**src/rtl/c7_bist_ctrl_if.sv**
```systemverilog
// Sequencer/CUT-side signal bundle for c7_bist_ctrl.
// The abort wire exists only when C7_BIST_ABORT_EN is defined.
interface c7_bist_ctrl_if;
    logic       start;
    logic [7:0] pattern_out;
    logic [3:0] response_in;
    logic       busy;
    logic       done;
    logic       pass;
    logic [3:0] signature;
    logic [7:0] pattern_count;
`ifdef C7_BIST_ABORT_EN
    logic       abort;

    modport master (
        output start, output response_in, output abort,
        input pattern_out, input busy, input done, input pass, input signature,
        input pattern_count
    );
    modport slave (
        input start, input response_in, input abort,
        output pattern_out, output busy, output done, output pass, output signature,
        output pattern_count
    );
`else
    modport master (
        output start, output response_in,
        input pattern_out, input busy, input done, input pass, input signature,
        input pattern_count
    );
    modport slave (
        input start, input response_in,
        output pattern_out, output busy, output done, output pass, output signature,
        output pattern_count
    );
`endif
endinterface

```
**src/rtl/c7_bist_ctrl.sv**
```systemverilog
// LFSR-driven BIST controller for the c7 CUT with a 4-bit MISR signature and golden compare.
// Define C7_BIST_ABORT_EN to add the abort input that returns a running test to idle.
module c7_bist_ctrl #(
    parameter int unsigned NUM_PATTERNS  = 255,
    parameter int unsigned SETTLE_CYCLES = 0,
    parameter logic [7:0]  LFSR_SEED     = 8'h01,
    parameter logic [3:0]  GOLDEN_SIG    = 4'h0
) (
    input logic           clk,
    input logic           rst,
    c7_bist_ctrl_if.slave bus
);
    typedef enum logic [1:0] {StIdle, StRun, StDone} state_t;

    // An all-zero seed would lock the LFSR up.
    localparam logic [7:0] SEED     = (LFSR_SEED == 8'h00) ? 8'h01 : LFSR_SEED;
    localparam logic [7:0] NUM_LAST = NUM_PATTERNS[7:0];
    localparam logic [7:0] SETTLE   = SETTLE_CYCLES[7:0];

    state_t     state;
    logic [7:0] lfsr;
    logic [7:0] hold_cnt;
    logic [7:0] count;
    logic [3:0] misr;
    logic       busy;
    logic       done;
    logic       pass;

    logic [7:0] lfsr_nxt;
    logic [7:0] count_nxt;
    logic [3:0] misr_nxt;
    logic       abort_req;

    always_comb begin
        lfsr_nxt  = {lfsr[6:0], lfsr[7] ^ lfsr[5] ^ lfsr[4] ^ lfsr[3]};
        count_nxt = count + 8'd1;
        misr_nxt  = {misr[2] ^ misr[3] ^ bus.response_in[3],
                     misr[1] ^ bus.response_in[2],
                     misr[0] ^ bus.response_in[1],
                     misr[3] ^ bus.response_in[0]};
    end

`ifdef C7_BIST_ABORT_EN
    assign abort_req = bus.abort;
`else
    assign abort_req = 1'b0;
`endif

    always_ff @(posedge clk) begin
        if (rst) begin
            state    <= StIdle;
            lfsr     <= SEED;
            hold_cnt <= 8'd0;
            count    <= 8'd0;
            misr     <= 4'd0;
            busy     <= 1'b0;
            done     <= 1'b0;
            pass     <= 1'b0;
        end else begin
            unique case (state)
                StIdle, StDone: begin
                    if (bus.start) begin
                        state    <= StRun;
                        lfsr     <= SEED;
                        hold_cnt <= 8'd0;
                        count    <= 8'd0;
                        misr     <= 4'd0;
                        busy     <= 1'b1;
                        done     <= 1'b0;
                        pass     <= 1'b0;
                    end
                end
                StRun: begin
                    if (abort_req) begin
                        // Signature and count stay frozen for post-mortem.
                        state <= StIdle;
                        busy  <= 1'b0;
                    end else if (hold_cnt != SETTLE) begin
                        hold_cnt <= hold_cnt + 8'd1;
                    end else begin
                        misr  <= misr_nxt;
                        count <= count_nxt;
                        if (count_nxt == NUM_LAST) begin
                            state <= StDone;
                            busy  <= 1'b0;
                            done  <= 1'b1;
                            pass  <= (misr_nxt == GOLDEN_SIG);
                        end else begin
                            lfsr     <= lfsr_nxt;
                            hold_cnt <= 8'd0;
                        end
                    end
                end
                default: state <= StIdle;
            endcase
        end
    end

    assign bus.pattern_out   = lfsr;
    assign bus.busy          = busy;
    assign bus.done          = done;
    assign bus.pass          = pass;
    assign bus.signature     = misr;
    assign bus.pattern_count = count;
endmodule
```
**src/flat_wrapper.sv**
```systemverilog
// flat-port wrapper written by rule: the top's interface ports become plain ports
module c7_bist_ctrl_flat 
#(
    parameter int unsigned NUM_PATTERNS  = 255,
    parameter int unsigned SETTLE_CYCLES = 0,
    parameter logic [7:0]  LFSR_SEED     = 8'h01,
    parameter logic [3:0]  GOLDEN_SIG    = 4'h0
)
  (clk, rst, bus_start, bus_response_in, bus_pattern_out, bus_busy, bus_done, bus_pass, bus_signature, bus_pattern_count);
  c7_bist_ctrl_if bus_i ();
  input logic clk;
  input logic rst;
  input wire logic [$bits(bus_i.start)-1:0] bus_start;
  input wire logic [$bits(bus_i.response_in)-1:0] bus_response_in;
  output wire logic [$bits(bus_i.pattern_out)-1:0] bus_pattern_out;
  output wire logic [$bits(bus_i.busy)-1:0] bus_busy;
  output wire logic [$bits(bus_i.done)-1:0] bus_done;
  output wire logic [$bits(bus_i.pass)-1:0] bus_pass;
  output wire logic [$bits(bus_i.signature)-1:0] bus_signature;
  output wire logic [$bits(bus_i.pattern_count)-1:0] bus_pattern_count;
  assign bus_i.start = bus_start;
  assign bus_i.response_in = bus_response_in;
  assign bus_pattern_out = bus_i.pattern_out;
  assign bus_busy = bus_i.busy;
  assign bus_done = bus_i.done;
  assign bus_pass = bus_i.pass;
  assign bus_signature = bus_i.signature;
  assign bus_pattern_count = bus_i.pattern_count;
  c7_bist_ctrl #(.NUM_PATTERNS(NUM_PATTERNS), .SETTLE_CYCLES(SETTLE_CYCLES), .LFSR_SEED(LFSR_SEED), .GOLDEN_SIG(GOLDEN_SIG)) u_core (.clk(clk), .rst(rst), .bus(bus_i));
endmodule
```
**config.mk**
```make
export PLATFORM = asap7
export DESIGN_NAME = c7_bist_ctrl_flat
export DESIGN_NICKNAME = d
export VERILOG_FILES = /design/src/rtl/c7_bist_ctrl_if.sv /design/src/rtl/c7_bist_ctrl.sv /design/src/flat_wrapper.sv
export SDC_FILE = /design/constraint.sdc
export NUM_CORES = 1
export LEC_CHECK = 0
export BUFFER_PORTS_ARGS = -buffer_cell BUFx3_ASAP7_75t_R
export CAP_MARGIN = 20
export CORE_MARGIN = 2
export CORE_UTILIZATION = 48
export CORNER = WC
export CTS_CLUSTER_SIZE = 20
export DETAILED_ROUTE_END_ITERATION = 8
export PLACE_DENSITY = 0.69
export SLEW_MARGIN = 40
export SYNTH_ARGS = -nofsm -noshare
export SYNTH_HDL_FRONTEND = slang
export SYNTH_SLANG_ARGS = --single-unit
```
**constraint.sdc**
```tcl
# times in ps, capacitances in fF
create_clock -name clk -period 525 [get_ports clk]
set_clock_uncertainty 15 [all_clocks]
set_input_delay 105 -clock clk [delete_from_list [all_inputs] [get_ports clk]]
set_output_delay 105 -clock clk [all_outputs]
set_load 1 [all_outputs]
```
**asap7_excerpts/config.mk**
```make
# From asap7/config.mk (excerpt)
# The design's config.mk overrides what is set with ?=.
export DONT_USE_CELLS          = *x1p*_ASAP7* *xp*_ASAP7*
export DONT_USE_CELLS          += SDF* ICG*
export MIN_ROUTING_LAYER       ?= M2
export MIN_CLK_ROUTING_LAYER   ?= M4
export MAX_ROUTING_LAYER       ?= M7
```
**asap7_excerpts/tech.lef**
```lef
# From asap7/lef/asap7_tech_1x_201209.lef (excerpt)
LAYER M2
  TYPE ROUTING ;
  DIRECTION HORIZONTAL ;
  WIDTH 0.018 ;
  PITCH 0.045 0.036 ;
END M2
LAYER M3
  TYPE ROUTING ;
  DIRECTION VERTICAL ;
  PITCH 0.036 ;
  WIDTH 0.018 ;
END M3
LAYER M4
  TYPE ROUTING ;
  DIRECTION HORIZONTAL ;
  PITCH 0.048 ;
  WIDTH 0.024 ;
END M4
LAYER M5
  TYPE ROUTING ;
  DIRECTION VERTICAL ;
  PITCH 0.048 ;
  WIDTH 0.024 ;
END M5
LAYER M6
  TYPE ROUTING ;
  DIRECTION HORIZONTAL ;
  PITCH 0.064 ;
  WIDTH 0.032 ;
END M6
LAYER M7
  TYPE ROUTING ;
  DIRECTION VERTICAL ;
  PITCH 0.064 ;
  WIDTH 0.032 ;
  TYPE ROUTING ;
  DIRECTION VERTICAL ;
END M7
# From asap7/lef/asap7sc7p5t_28_R_1x_220121a.lef (excerpt)
SITE asap7sc7p5t
  CLASS CORE ;
  SIZE 0.054 BY 0.270 ;
END asap7sc7p5t
```
**asap7_excerpts/setRC.tcl**
```tcl
# From asap7/setRC.tcl (excerpt)
# Resistance in kohm and capacitance in fF, per um of wire. Final timing uses extracted values instead.
set_layer_rc -layer M2 -resistance 4.62311E-02 -capacitance 1.84542E-01
set_layer_rc -layer M3 -resistance 3.63251E-02 -capacitance 1.53955E-01
set_layer_rc -layer M4 -resistance 2.03083E-02 -capacitance 1.89434E-01
set_layer_rc -layer M5 -resistance 1.93005E-02 -capacitance 1.71593E-01
set_layer_rc -layer M6 -resistance 1.18619E-02 -capacitance 1.76146E-01
set_layer_rc -layer M7 -resistance 1.25311E-02 -capacitance 1.47030E-01
set_wire_rc -signal -resistance 3.23151E-02 -capacitance 1.73323E-01
set_wire_rc -clock -resistance 5.13971E-02 -capacitance 1.44549E-01
```
**asap7_excerpts/cells.lib**
```liberty
/* Excerpt of the cell library that the flow read, with its values unchanged. Cells: for some kinds
   of gate, the type with the most instances after synthesis of run 1. It also covers part of the
   worst setup path after synthesis of run 1. Delay tables are given for some arcs of that path, cut
   to the rows and columns near its slews and loads. Units and nominal conditions, the same in each
   file, are given once. Other cells, attributes and tables are omitted. */
/* asap7/lib/NLDM/asap7sc7p5t_INVBUF_RVT_SS_nldm_220122.lib.gz */
library (asap7sc7p5t_INVBUF_RVT_SS_nldm_211120) {
  delay_model : table_lookup;
  capacitive_load_unit (1,ff);
  leakage_power_unit : "1pW";
  time_unit : "1ps";
  voltage_unit : "1V";
  nom_temperature : 100;
  nom_voltage : 0.63;
  operating_conditions (PVT_0P63V_100C) {
    process : 1;
    temperature : 100;
    voltage : 0.63;
  }
  lu_table_template (delay_template_7x7_x1) {
    variable_1 : input_net_transition;
    variable_2 : total_output_net_capacitance;
  }
  cell (BUFx2_ASAP7_75t_R) {
    area : 0.0729;
    pin (Y) {
      direction : output;
      function : "A";
      timing () {
        related_pin : "A";
        timing_sense : positive_unate;
        timing_type : combinational;
        cell_rise (delay_template_7x7_x1) {
          index_1 ("5, 10, 20");
          index_2 ("1.44, 2.88");
          values ( \
            "24.4071, 29.7048", \
            "26.3042, 31.6256", \
            "29.897, 35.1704" \
          );
        }
      }
    }
    pin (A) {
      direction : input;
      capacitance : 0.5065;
      rise_capacitance : 0.5065;
      fall_capacitance : 0.506375;
    }
  }
  cell (INVx1_ASAP7_75t_R) {
    area : 0.04374;
    leakage_power () {
      value : 707.158;
    }
    pin (Y) {
      direction : output;
      function : "!A";
    }
    pin (A) {
      direction : input;
      capacitance : 0.578766;
      rise_capacitance : 0.578766;
      fall_capacitance : 0.578112;
    }
  }
}
/* asap7/lib/NLDM/asap7sc7p5t_OA_RVT_SS_nldm_211120.lib.gz */
library (asap7sc7p5t_OA_RVT_SS_nldm_211120) {
  lu_table_template (delay_template_7x7_x1) {
    variable_1 : input_net_transition;
    variable_2 : total_output_net_capacitance;
  }
  cell (OA21x2_ASAP7_75t_R) {
    area : 0.10206;
    pin (Y) {
      direction : output;
      function : "(A1 * B) + (A2 * B)";
      timing () {
        related_pin : "A2";
        timing_sense : positive_unate;
        timing_type : combinational;
        cell_fall (delay_template_7x7_x1) {
          index_1 ("20, 40, 80");
          index_2 ("2.88, 5.76, 11.52");
          values ( \
            "45.5464, 54.2292, 69.3836", \
            "51.7218, 60.1648, 75.3019", \
            "62.3002, 71.2346, 86.4536" \
          );
        }
      }
    }
    pin (A1) {
      direction : input;
      capacitance : 0.513005;
      rise_capacitance : 0.508331;
      fall_capacitance : 0.513005;
    }
    pin (A2) {
      direction : input;
      capacitance : 0.542924;
      rise_capacitance : 0.542924;
      fall_capacitance : 0.542145;
    }
    pin (B) {
      direction : input;
      capacitance : 0.531608;
      rise_capacitance : 0.531608;
      fall_capacitance : 0.525547;
    }
  }
}
/* asap7/lib/NLDM/asap7sc7p5t_SEQ_RVT_SS_nldm_220123.lib */
library (asap7sc7p5t_SEQ_RVT_SS_nldm_220123) {
  lu_table_template (delay_template_7x7) {
    variable_1 : input_net_transition;
    variable_2 : total_output_net_capacitance;
  }
  cell (DFFHQNx1_ASAP7_75t_R) {
    area : 0.2916;
    leakage_power () {
      value : 3148.24;
    }
    pin (QN) {
      direction : output;
      function : "IQN";
      timing () {
        related_pin : "CLK";
        timing_sense : non_unate;
        timing_type : rising_edge;
        cell_fall (delay_template_7x7) {
          index_1 ("5, 10");
          index_2 ("2.88, 5.76, 11.52");
          values ( \
            "90.3294, 109.369, 140.568", \
            "92.1511, 111.196, 142.39" \
          );
        }
      }
    }
    pin (CLK) {
      direction : input;
      capacitance : 0.446638;
      rise_capacitance : 0.446567;
      fall_capacitance : 0.446638;
    }
    pin (D) {
      direction : input;
      capacitance : 0.524726;
      rise_capacitance : 0.524726;
      fall_capacitance : 0.518657;
    }
    ff (IQN,IQNN) {
      clocked_on : "CLK";
      next_state : "!D";
    }
  }
}
/* asap7/lib/NLDM/asap7sc7p5t_SIMPLE_RVT_SS_nldm_211120.lib.gz */
library (asap7sc7p5t_SIMPLE_RVT_SS_nldm_211120) {
  lu_table_template (delay_template_7x7_x1) {
    variable_1 : input_net_transition;
    variable_2 : total_output_net_capacitance;
  }
  cell (NOR2x1_ASAP7_75t_R) {
    area : 0.08748;
    pin (Y) {
      direction : output;
      function : "(!A * !B)";
      timing () {
        related_pin : "B";
        timing_sense : negative_unate;
        timing_type : combinational;
        cell_rise (delay_template_7x7_x1) {
          index_1 ("20, 40");
          index_2 ("0.72, 1.44");
          values ( \
            "16.5138, 21.2471", \
            "20.4932, 26.8619" \
          );
        }
      }
    }
    pin (A) {
      direction : input;
      capacitance : 0.940205;
      rise_capacitance : 0.913092;
      fall_capacitance : 0.940205;
    }
    pin (B) {
      direction : input;
      capacitance : 0.955654;
      rise_capacitance : 0.955654;
      fall_capacitance : 0.953931;
    }
  }
  cell (OR3x1_ASAP7_75t_R) {
    area : 0.08748;
    leakage_power () {
      value : 1201.74;
    }
    pin (Y) {
      direction : output;
      function : "(A) + (B) + (C)";
    }
    pin (A) {
      direction : input;
      capacitance : 0.549179;
      rise_capacitance : 0.549179;
      fall_capacitance : 0.548439;
    }
    pin (B) {
      direction : input;
      capacitance : 0.510903;
      rise_capacitance : 0.504309;
      fall_capacitance : 0.510903;
    }
    pin (C) {
      direction : input;
      capacitance : 0.511424;
      rise_capacitance : 0.50249;
      fall_capacitance : 0.511424;
    }
  }
  cell (OR4x1_ASAP7_75t_R) {
    area : 0.10206;
    pin (Y) {
      direction : output;
      function : "(A) + (B) + (C) + (D)";
      timing () {
        related_pin : "D";
        timing_sense : positive_unate;
        timing_type : combinational;
        cell_fall (delay_template_7x7_x1) {
          index_1 ("10, 20, 40, 80");
          index_2 ("0.72, 1.44, 2.88, 5.76");
          values ( \
            "57.9101, 64.2198, 74.318, 91.0416", \
            "59.705, 66.0229, 76.118, 92.8381", \
            "62.8918, 69.2171, 79.3043, 96.0238", \
            "68.3739, 74.7798, 84.9038, 101.72" \
          );
        }
      }
    }
    pin (A) {
      direction : input;
      capacitance : 0.553988;
      rise_capacitance : 0.553988;
      fall_capacitance : 0.55117;
    }
    pin (B) {
      direction : input;
      capacitance : 0.50988;
      rise_capacitance : 0.503481;
      fall_capacitance : 0.50988;
    }
    pin (C) {
      direction : input;
      capacitance : 0.505853;
      rise_capacitance : 0.497947;
      fall_capacitance : 0.505853;
    }
    pin (D) {
      direction : input;
      capacitance : 0.524946;
      rise_capacitance : 0.515291;
      fall_capacitance : 0.524946;
    }
  }
}
```
The excerpt's cells in the synthesized netlist of run 1
- instances and area (library cell ; count ; area (sq um)):
    DFFHQNx1 ; 33 ; 9.623
    INVx1 ; 31 ; 1.356
    OR3x1 ; 18 ; 1.575
    NOR2x1 ; 16 ; 1.400
    BUFx2 ; 11 ; 0.802
    OR4x1 ; 8 ; 0.816
    OA21x2 ; 6 ; 0.612
    other types (24) ; 95 ; 10.702
    all cells ; 218 ; 26.886

Cell delays on the worst setup path before layout of run 1
OpenSTA, ideal clock, no wires.
- path kind: reg2reg
- clock arrival at the launching flip-flop: 0.0 ps
- arc by arc (library cell ; timing arc ; edges ; input slew (ps) ; output load (fF) ; arc delay (ps)):
    DFFHQNx1 ; CLK -> QN ; rise -> fall ; 0.0 ; 4.00 ; 95.9
    OR4x1 ; D -> Y ; fall -> fall ; 65.3 ; 0.52 ; 64.6
    OR4x1 ; D -> Y ; fall -> fall ; 20.9 ; 2.91 ; 76.4
    OA21x2 ; A2 -> Y ; fall -> fall ; 44.9 ; 2.99 ; 53.3
    NOR2x1 ; B -> Y ; fall -> rise ; 26.1 ; 1.44 ; 22.9
    OA211x2 ; A2 -> Y ; rise -> rise ; 33.0 ; 0.51 ; 41.4
    BUFx2 ; A -> Y ; rise -> rise ; 16.2 ; 0.52 ; 25.2
- data arrival time: 379.9 ps
- data required time: 482.4 ps
- slack: 102.6 ps

==> out/results.ini, run 1 <==
[synth]
synth_top_flop_cell=DFFHQNx1
yosysSeqAreaShare_pct=35.79
ys_ff_latch=33
avgSynthCellArea_um2=0.1233
syn_nets=225
synth_top_area_cell=DFFHQNx1
synth_most_common_cell=DFFHQNx1
synth_area_um2=26.89
syn_inst=218
yosys_warnings=1
synth_cell_types=31
yosys.area.top_type_share_pct=35.79
synthTopCellsByArea=DFFHQNx1, OR3x1, NOR2x1, INVx1, AOI21x1
async_reset_ff_share_pct=0
yosys-top-cells-count=DFFHQNx1, INVx1, OR3x1

[final_layout]
area_growth_pct=13.50
nets=243
layout-drive-gt1-share_pct=30.80
n_fill_cell=288
num_antenna_cells=0
final_cell_count_no_fill=291

[timing]
relSlewSlack_pct=57.94
post-route-min-period_ps=441.0
worst_pin_slew_ps=134.6
max_freq_mhz=2267
hold_viol_final=0
finalCritPeriodShare_pct=84.01
rsz0062_at_grt=false
tns_ps=0
holdWs_ps=44.28
setup_viol=0
maxSlewViolCount=0

[power]
ir_worst_vdd_uv=1716
leakage_uw=0.4096
pwr_density_cell_nw_per_um2=4553

[grt]
grt_pass1_vias=1704
grt-ovfl-total=0
grt_max_degree=18
grt.total_usage_pct=4.536
grt_pass1_wl_um=806

[detailed_routing]
ant_nets=0
vias=1866
dr.pass1.iters=2
wl_per_cell_um=1.680
drc_errors=0
vias_per_cell=6.412
dr.first_iter.drc_count=49
routed_wl_um=489

[clock_tree]
clk_pin_slew_ps=52
root_buffer=BUFx2
cts_hold_buf=0
clock_latency_ps=78
postCtsSetupRepairBufs=0
htree_levels=2
clockBufferDepth=2
tritoncts=done
clock_sinks=33
cts.repair.resized=0
cts_inserted_buffers=5

[critical_path]
reg2reg_slack_ps=84
critPathRequiredTime_ps=565
worst_r2r_startpoint=u_core.bus.pattern_count[6]
critical_path.endpoint_type=register
crit_fanout=6
cp-start-kind=register
path_class=register to register
critPathLaunch=u_core.bus.pattern_count[6]
cp_data_arrival_time_ps=481

[run]
cap_violations=0

[place]
placedCellCount=283
gp_congestion=0.5612
hpwl_um=368.6
numPortBuffers=29

[worst_hold_path]
hp-class=input port to register
min_from=bus_start

[die]
die_h_um=11.48
die_x_um=11.48
die-area_um2=131.9
core_um2=53.93
num_rows=27
pin_count=30
start_util_pct=49.85

[status]
status=complete, no violations

## worst paths after layout
path                                            to  cells past startpoint
worst min-delay path               u_core.bus.busy                      2
worst max register to register  u_core.hold_cnt[7]                      5
worst min register to register     u_core.bus.done                      1
worst max-delay path            u_core.hold_cnt[7]                      5
## through the flow
| step | util (%) | total power (µW) | setup WS [ps] | cell area (µm²) |
|---|---|---|---|---|
| after floorplan | - | 82.31 | 102.6 | 26.89 |
| after detailed placement | 54.34 | 85.67 | 95.34 | 29.31 |
| final | 56.58 | 138.9 | 83.97 | 30.52 |
| after global routing | 56.58 | 142.2 | 75.97 | 30.52 |
| after CTS | 56.58 | 139.4 | 87.30 | 30.52 |
| after global placement | 54.34 | 85.62 | 100.5 | 29.31 |
## report_power, final
part           leakage, µW  switching [µW]  internal, µW
logic                0.301            11.6          9.15
clock network       0.0231            20.9          35.0
registers           0.0853            1.35          60.5
total                0.410            33.9           105
## worst max-delay path, cell delays in order, from the launching register on
cell,delay [ps]
DFFHQNx1,118
OR4x1,67
OR4x1,79
OA21x2,56
OA33x2,64
OAI21x1,19
## kinds of logic (layout without fill, tap and decap cells)
| logic type | count (synthesis) | after routing | synth area share (%) |
|---|---|---|---|
| flops | 33 | 33 | 35.79 |
| compound gates | 46 | 46 | 18.87 |
| xor+xnor | 10 | 10 | 5.965 |
| simple gates | 75 | 75 | 26.68 |
| buf+inv | 54 | 73 | 12.69 |
## flip-flops by register name, indices dropped and copies added, names as in the netlist
register,count
u_core.bus.signature,4
u_core.bus.done,1
u_core.state,2
u_core.bus.pattern_count,8
u_core.bus.pattern_out,8
u_core.bus.busy,1
u_core.bus.pass,1
u_core.hold_cnt,8
## final cells by class
cell class	instances	area [µm²]	share of cell area (%)
multi-input combinational	131	13.85	45.39
sequential	33	9.623	31.53
timing repair buffer	34	2.901	9.508
tap	54	1.575	5.160
inverter	31	1.356	4.443
clock buffer	8	1.210	3.966
## layout by cell type, fill, tap and decap left out, types with 4 or more instances in the layout
cell      Yosys  layout
OR2x2         4       4
AOI21x1      10      10
AO32x1        9       9
AO21x1       11      11
DFFHQNx1     33      33
INVx1        31      31
NOR2x1       16      16
BUFx2        11      10
OAI21x1       5       5
AND4x1        4       4
OA21x2        6       6
OR4x1         8       8
XNOR2x2       7       7
OR3x1        18      18
NAND2x1      11      11
BUFx3         8      29
## per-layer routing
layer,part of all wire (%),GRT usage [%],wire [µm],up-vias
M1,-,-,-,762
M2,43,10.41,211,994
M3,47,8.614,230,90
M4,7.0,1.851,34,20
M5,2.5,1.135,12,0
M6,0,0,0,0
M7,0,0,0,-
No activity file was read; power rests on OpenSTA's default activity.
==> inputs of run 2 (changes only) <==
ABC_AREA = 1   (was not set)
PLACE_DENSITY = 0.71   (was 0.69)
clock period = 355 ps   (was 525 ps; I/O delays follow)
==> out/results.ini, run 2 <==
[status]
status=complete, but fails checks
failed_checks=setup timing

[timing]
setup_viol=37  ; +37
setup_slack_ps=-46.29  ; -130.3 ps
finalCritPeriodShare_pct=113.0  ; +29 points
max_freq_mhz=2492  ; +9.9%
maxSlewViolCount=0  ; unchanged
relSlewSlack_pct=69.23  ; +11 points
holdWs_ps=9.884  ; -34.40 ps
rsz0062_at_grt=true
tns_ps=-1200  ; -1200 ps
hold_viol_final=0  ; unchanged
post-route-min-period_ps=401.3  ; -39.75 ps
worst_pin_slew_ps=98.45  ; -36.15 ps

[grt]
grt_max_degree=14  ; -4
grt_pass1_vias=2183  ; +28%
grt.total_usage_pct=5.340  ; +0.80 points
grt_pass1_wl_um=982  ; +22%
grt-ovfl-total=0  ; unchanged

[synth]
yosysSeqAreaShare_pct=32.31  ; -3.5 points
syn_inst=242  ; +11%
synth_top_area_cell=DFFHQNx1
synth_cell_types=26  ; -16%
avgSynthCellArea_um2=0.1231  ; -0.20%
yosys-top-cells-count=INVx1, DFFHQNx1, AOI21x1
synth_top_flop_cell=DFFHQNx1
syn_nets=249  ; +11%
ys_ff_latch=33  ; unchanged
yosys_warnings=1  ; unchanged
synth_area_um2=29.79  ; +11%
yosys.area.top_type_share_pct=32.31  ; -3.5 points
synthTopCellsByArea=DFFHQNx1, AOI21x1, NAND2x1, OAI21x1, NAND3x1
synth_most_common_cell=INVx1
async_reset_ff_share_pct=0  ; unchanged

[critical_path]
r2r_end=u_core.bus.pattern_count[6]
cpMaxStageDelayCell=DFFHQNx1
critical_path.endpoint_type=register
critPathRequiredTime_ps=397  ; -168 ps
reg2reg_slack_ps=-46  ; -130 ps
path_class=register to register
cp-start-kind=register
cpPeakStageDelay_ps=90  ; -28 ps
r2r_cells=7  ; +2
worst_r2r_startpoint=u_core.hold_cnt[1]
cp_data_arrival_time_ps=443  ; -38 ps
path_cells=AND2x2, AND3x1, AND2x2, AOI21x1, BUFx3, OA21x2, OA21x2
crit_fanout=7  ; +1

[clock_tree]
root_buffer=BUFx2
tritoncts=done
clk_pin_slew_ps=52  ; about the same
htree_levels=2  ; unchanged
clock_latency_ps=77  ; about the same
clock_sinks=33  ; unchanged
clockBufferDepth=2  ; unchanged
cts_inserted_buffers=5  ; unchanged

[final_layout]
fin_util_pct=70.06  ; +13 points
layout-drive-gt1-share_pct=48.69  ; +18 points
mostFrequentLayoutCell=BUFx2
num_antenna_cells=0  ; unchanged
area_growth_pct=38.28
final_cell_mix=BUFx2, BUFx3, DFFHQNx1, INVx1, AOI21x1
nets=349  ; +44%
n_fill_cell=315  ; +9.4%

[place]
hpwl_um=453.3  ; +23%
gp_congestion=0.5545  ; -1.2%
place_ws_ps=-45.08  ; -140.4 ps
numPortBuffers=29  ; unchanged

[die]
start_util_pct=50.67  ; +0.82 points
die_h_um=11.88  ; +3.4%
pin_count=30  ; unchanged
core_um2=58.79  ; +9.0%
num_rows=28  ; +3.7%
die_x_um=11.88  ; +3.4%
die-area_um2=141.1  ; +7.0%

[power]
pwr_density_cell_nw_per_um2=4897  ; +7.5%
leakage_uw=0.6037  ; +47%
power_uw=201.7  ; +45%
ir_worst_vdd_uv=1610  ; -6.2%

[worst_hold_path]
hp-class=input port to register
min_from=bus_start
holdPathEnd=u_core.state[1]
whs_path_depth=3  ; +1

[detailed_routing]
ant_nets=0  ; unchanged
vias=2284  ; +22%
dr.pass1.iters=3  ; +1
dr.first_iter.drc_count=46  ; -6.1%
vias_per_cell=5.724  ; -11%
wl_per_cell_um=1.469  ; -13%
drc_errors=0  ; unchanged
routed_wl_um=586  ; +20%

[run]
cap_violations=0  ; unchanged

==> run 2: changes by cell type after synthesis, moves of 6 or more <==
cell | before | now
NAND2x1 | 11 | 26
OAI21x1 | 5 | 17
AO32x1 | 9 | 0
BUFx3 | 8 | 1
NAND3x1 | 0 | 10
AND2x2 | 2 | 13
OR4x1 | 8 | 1
AOI21x1 | 10 | 27
OR3x1 | 18 | 4
INVx2 | 0 | 7
AND3x1 | 3 | 9
==> run 2: cell type report <==
class,instances,area [µm²],area share [%]
clock buffer,8,0.8019,1.947
inverter,41,2.056,4.991
multi-input combinational,160,18.06,43.86
sequential,33,9.623,23.36
tap,56,1.633,3.965
timing repair buffer,100,8.952,21.73
timing repair inverter,1,0.05832,0.1416
==> run 2: repair_timing <==
item / in CTS / in global routing
cloned: 2 / 0
endpoints found under the setup margin: 35 / 39
hold buffers: 0 / 0
pin swaps: 24 / 23
setup buffers: 6 / 8
gates resized for setup: 17 / 30
==> run 2: cells by family (layout without fill, tap and decap cells) <==
group	after synthesis	count (layout)	share of synthesized area [%]
simple gates	84	84	29.22
compound gates	66	66	24.47
buf+inv	49	150	8.615
flops	33	33	32.31
xor+xnor	10	10	5.384
==> run 2: how the worst max path moves through the flow <==
stage / from / endpoint / slack [ps] / depth (start not counted)
after floorplan: u_core.bus.pattern_count[0] / u_core.bus.pattern_out[0] / -92 / 8
after global placement: u_core.bus.pattern_count[3] / u_core.hold_cnt[2] / -48 / 8
after detailed placement: u_core.bus.pattern_count[2] / u_core.hold_cnt[1] / -45 / 8
after CTS: u_core.bus.pattern_count[3] / u_core.hold_cnt[2] / -48 / 8
after global routing: u_core.bus.pattern_count[4] / u_core.hold_cnt[1] / -59 / 8
final: u_core.hold_cnt[1] / u_core.bus.pattern_count[6] / -46 / 7
==> run 2: layer usage <==
layer | up-vias | share of wire [%] | wire [µm] | GRT usage (%)
M4 | 20 | 8.5 | 50 | 1.964
M3 | 96 | 48 | 282 | 10.82
M7 | - | 0 | 0 | 0
M2 | 1194 | 41 | 242 | 12.03
M5 | 0 | 1.9 | 11 | 0.9498
M1 | 974 | - | - | -
M6 | 0 | 0 | 0 | 0
==> run 2: stage by stage <==
step,instance area [µm²],instances
after floorplan,29.79,242
after global placement,37.72,375
after detailed placement,37.72,375
after CTS,39.60,391
after global routing,41.19,399
final,41.19,399
==> run 2: power by group <==
part / leakage (µW) / switching [µW] / total [µW] / internal (µW)
clock network: 0.0127 / 29.8 / 58.2 / 28.4
registers: 0.0860 / 1.93 / 92.2 / 90.2
logic: 0.505 / 25.7 / 51.2 / 25.0
total: 0.604 / 57.4 / 202 / 144
==> run 2: critical path, delay by kind of cell (launching register included) <==
kind | cells | cell delay (ps)
AOI/OAI and AO/OA | 3 | 118
buffers and inverters | 1 | 56
DFF | 1 | 90
and+or+nand+nor | 3 | 101
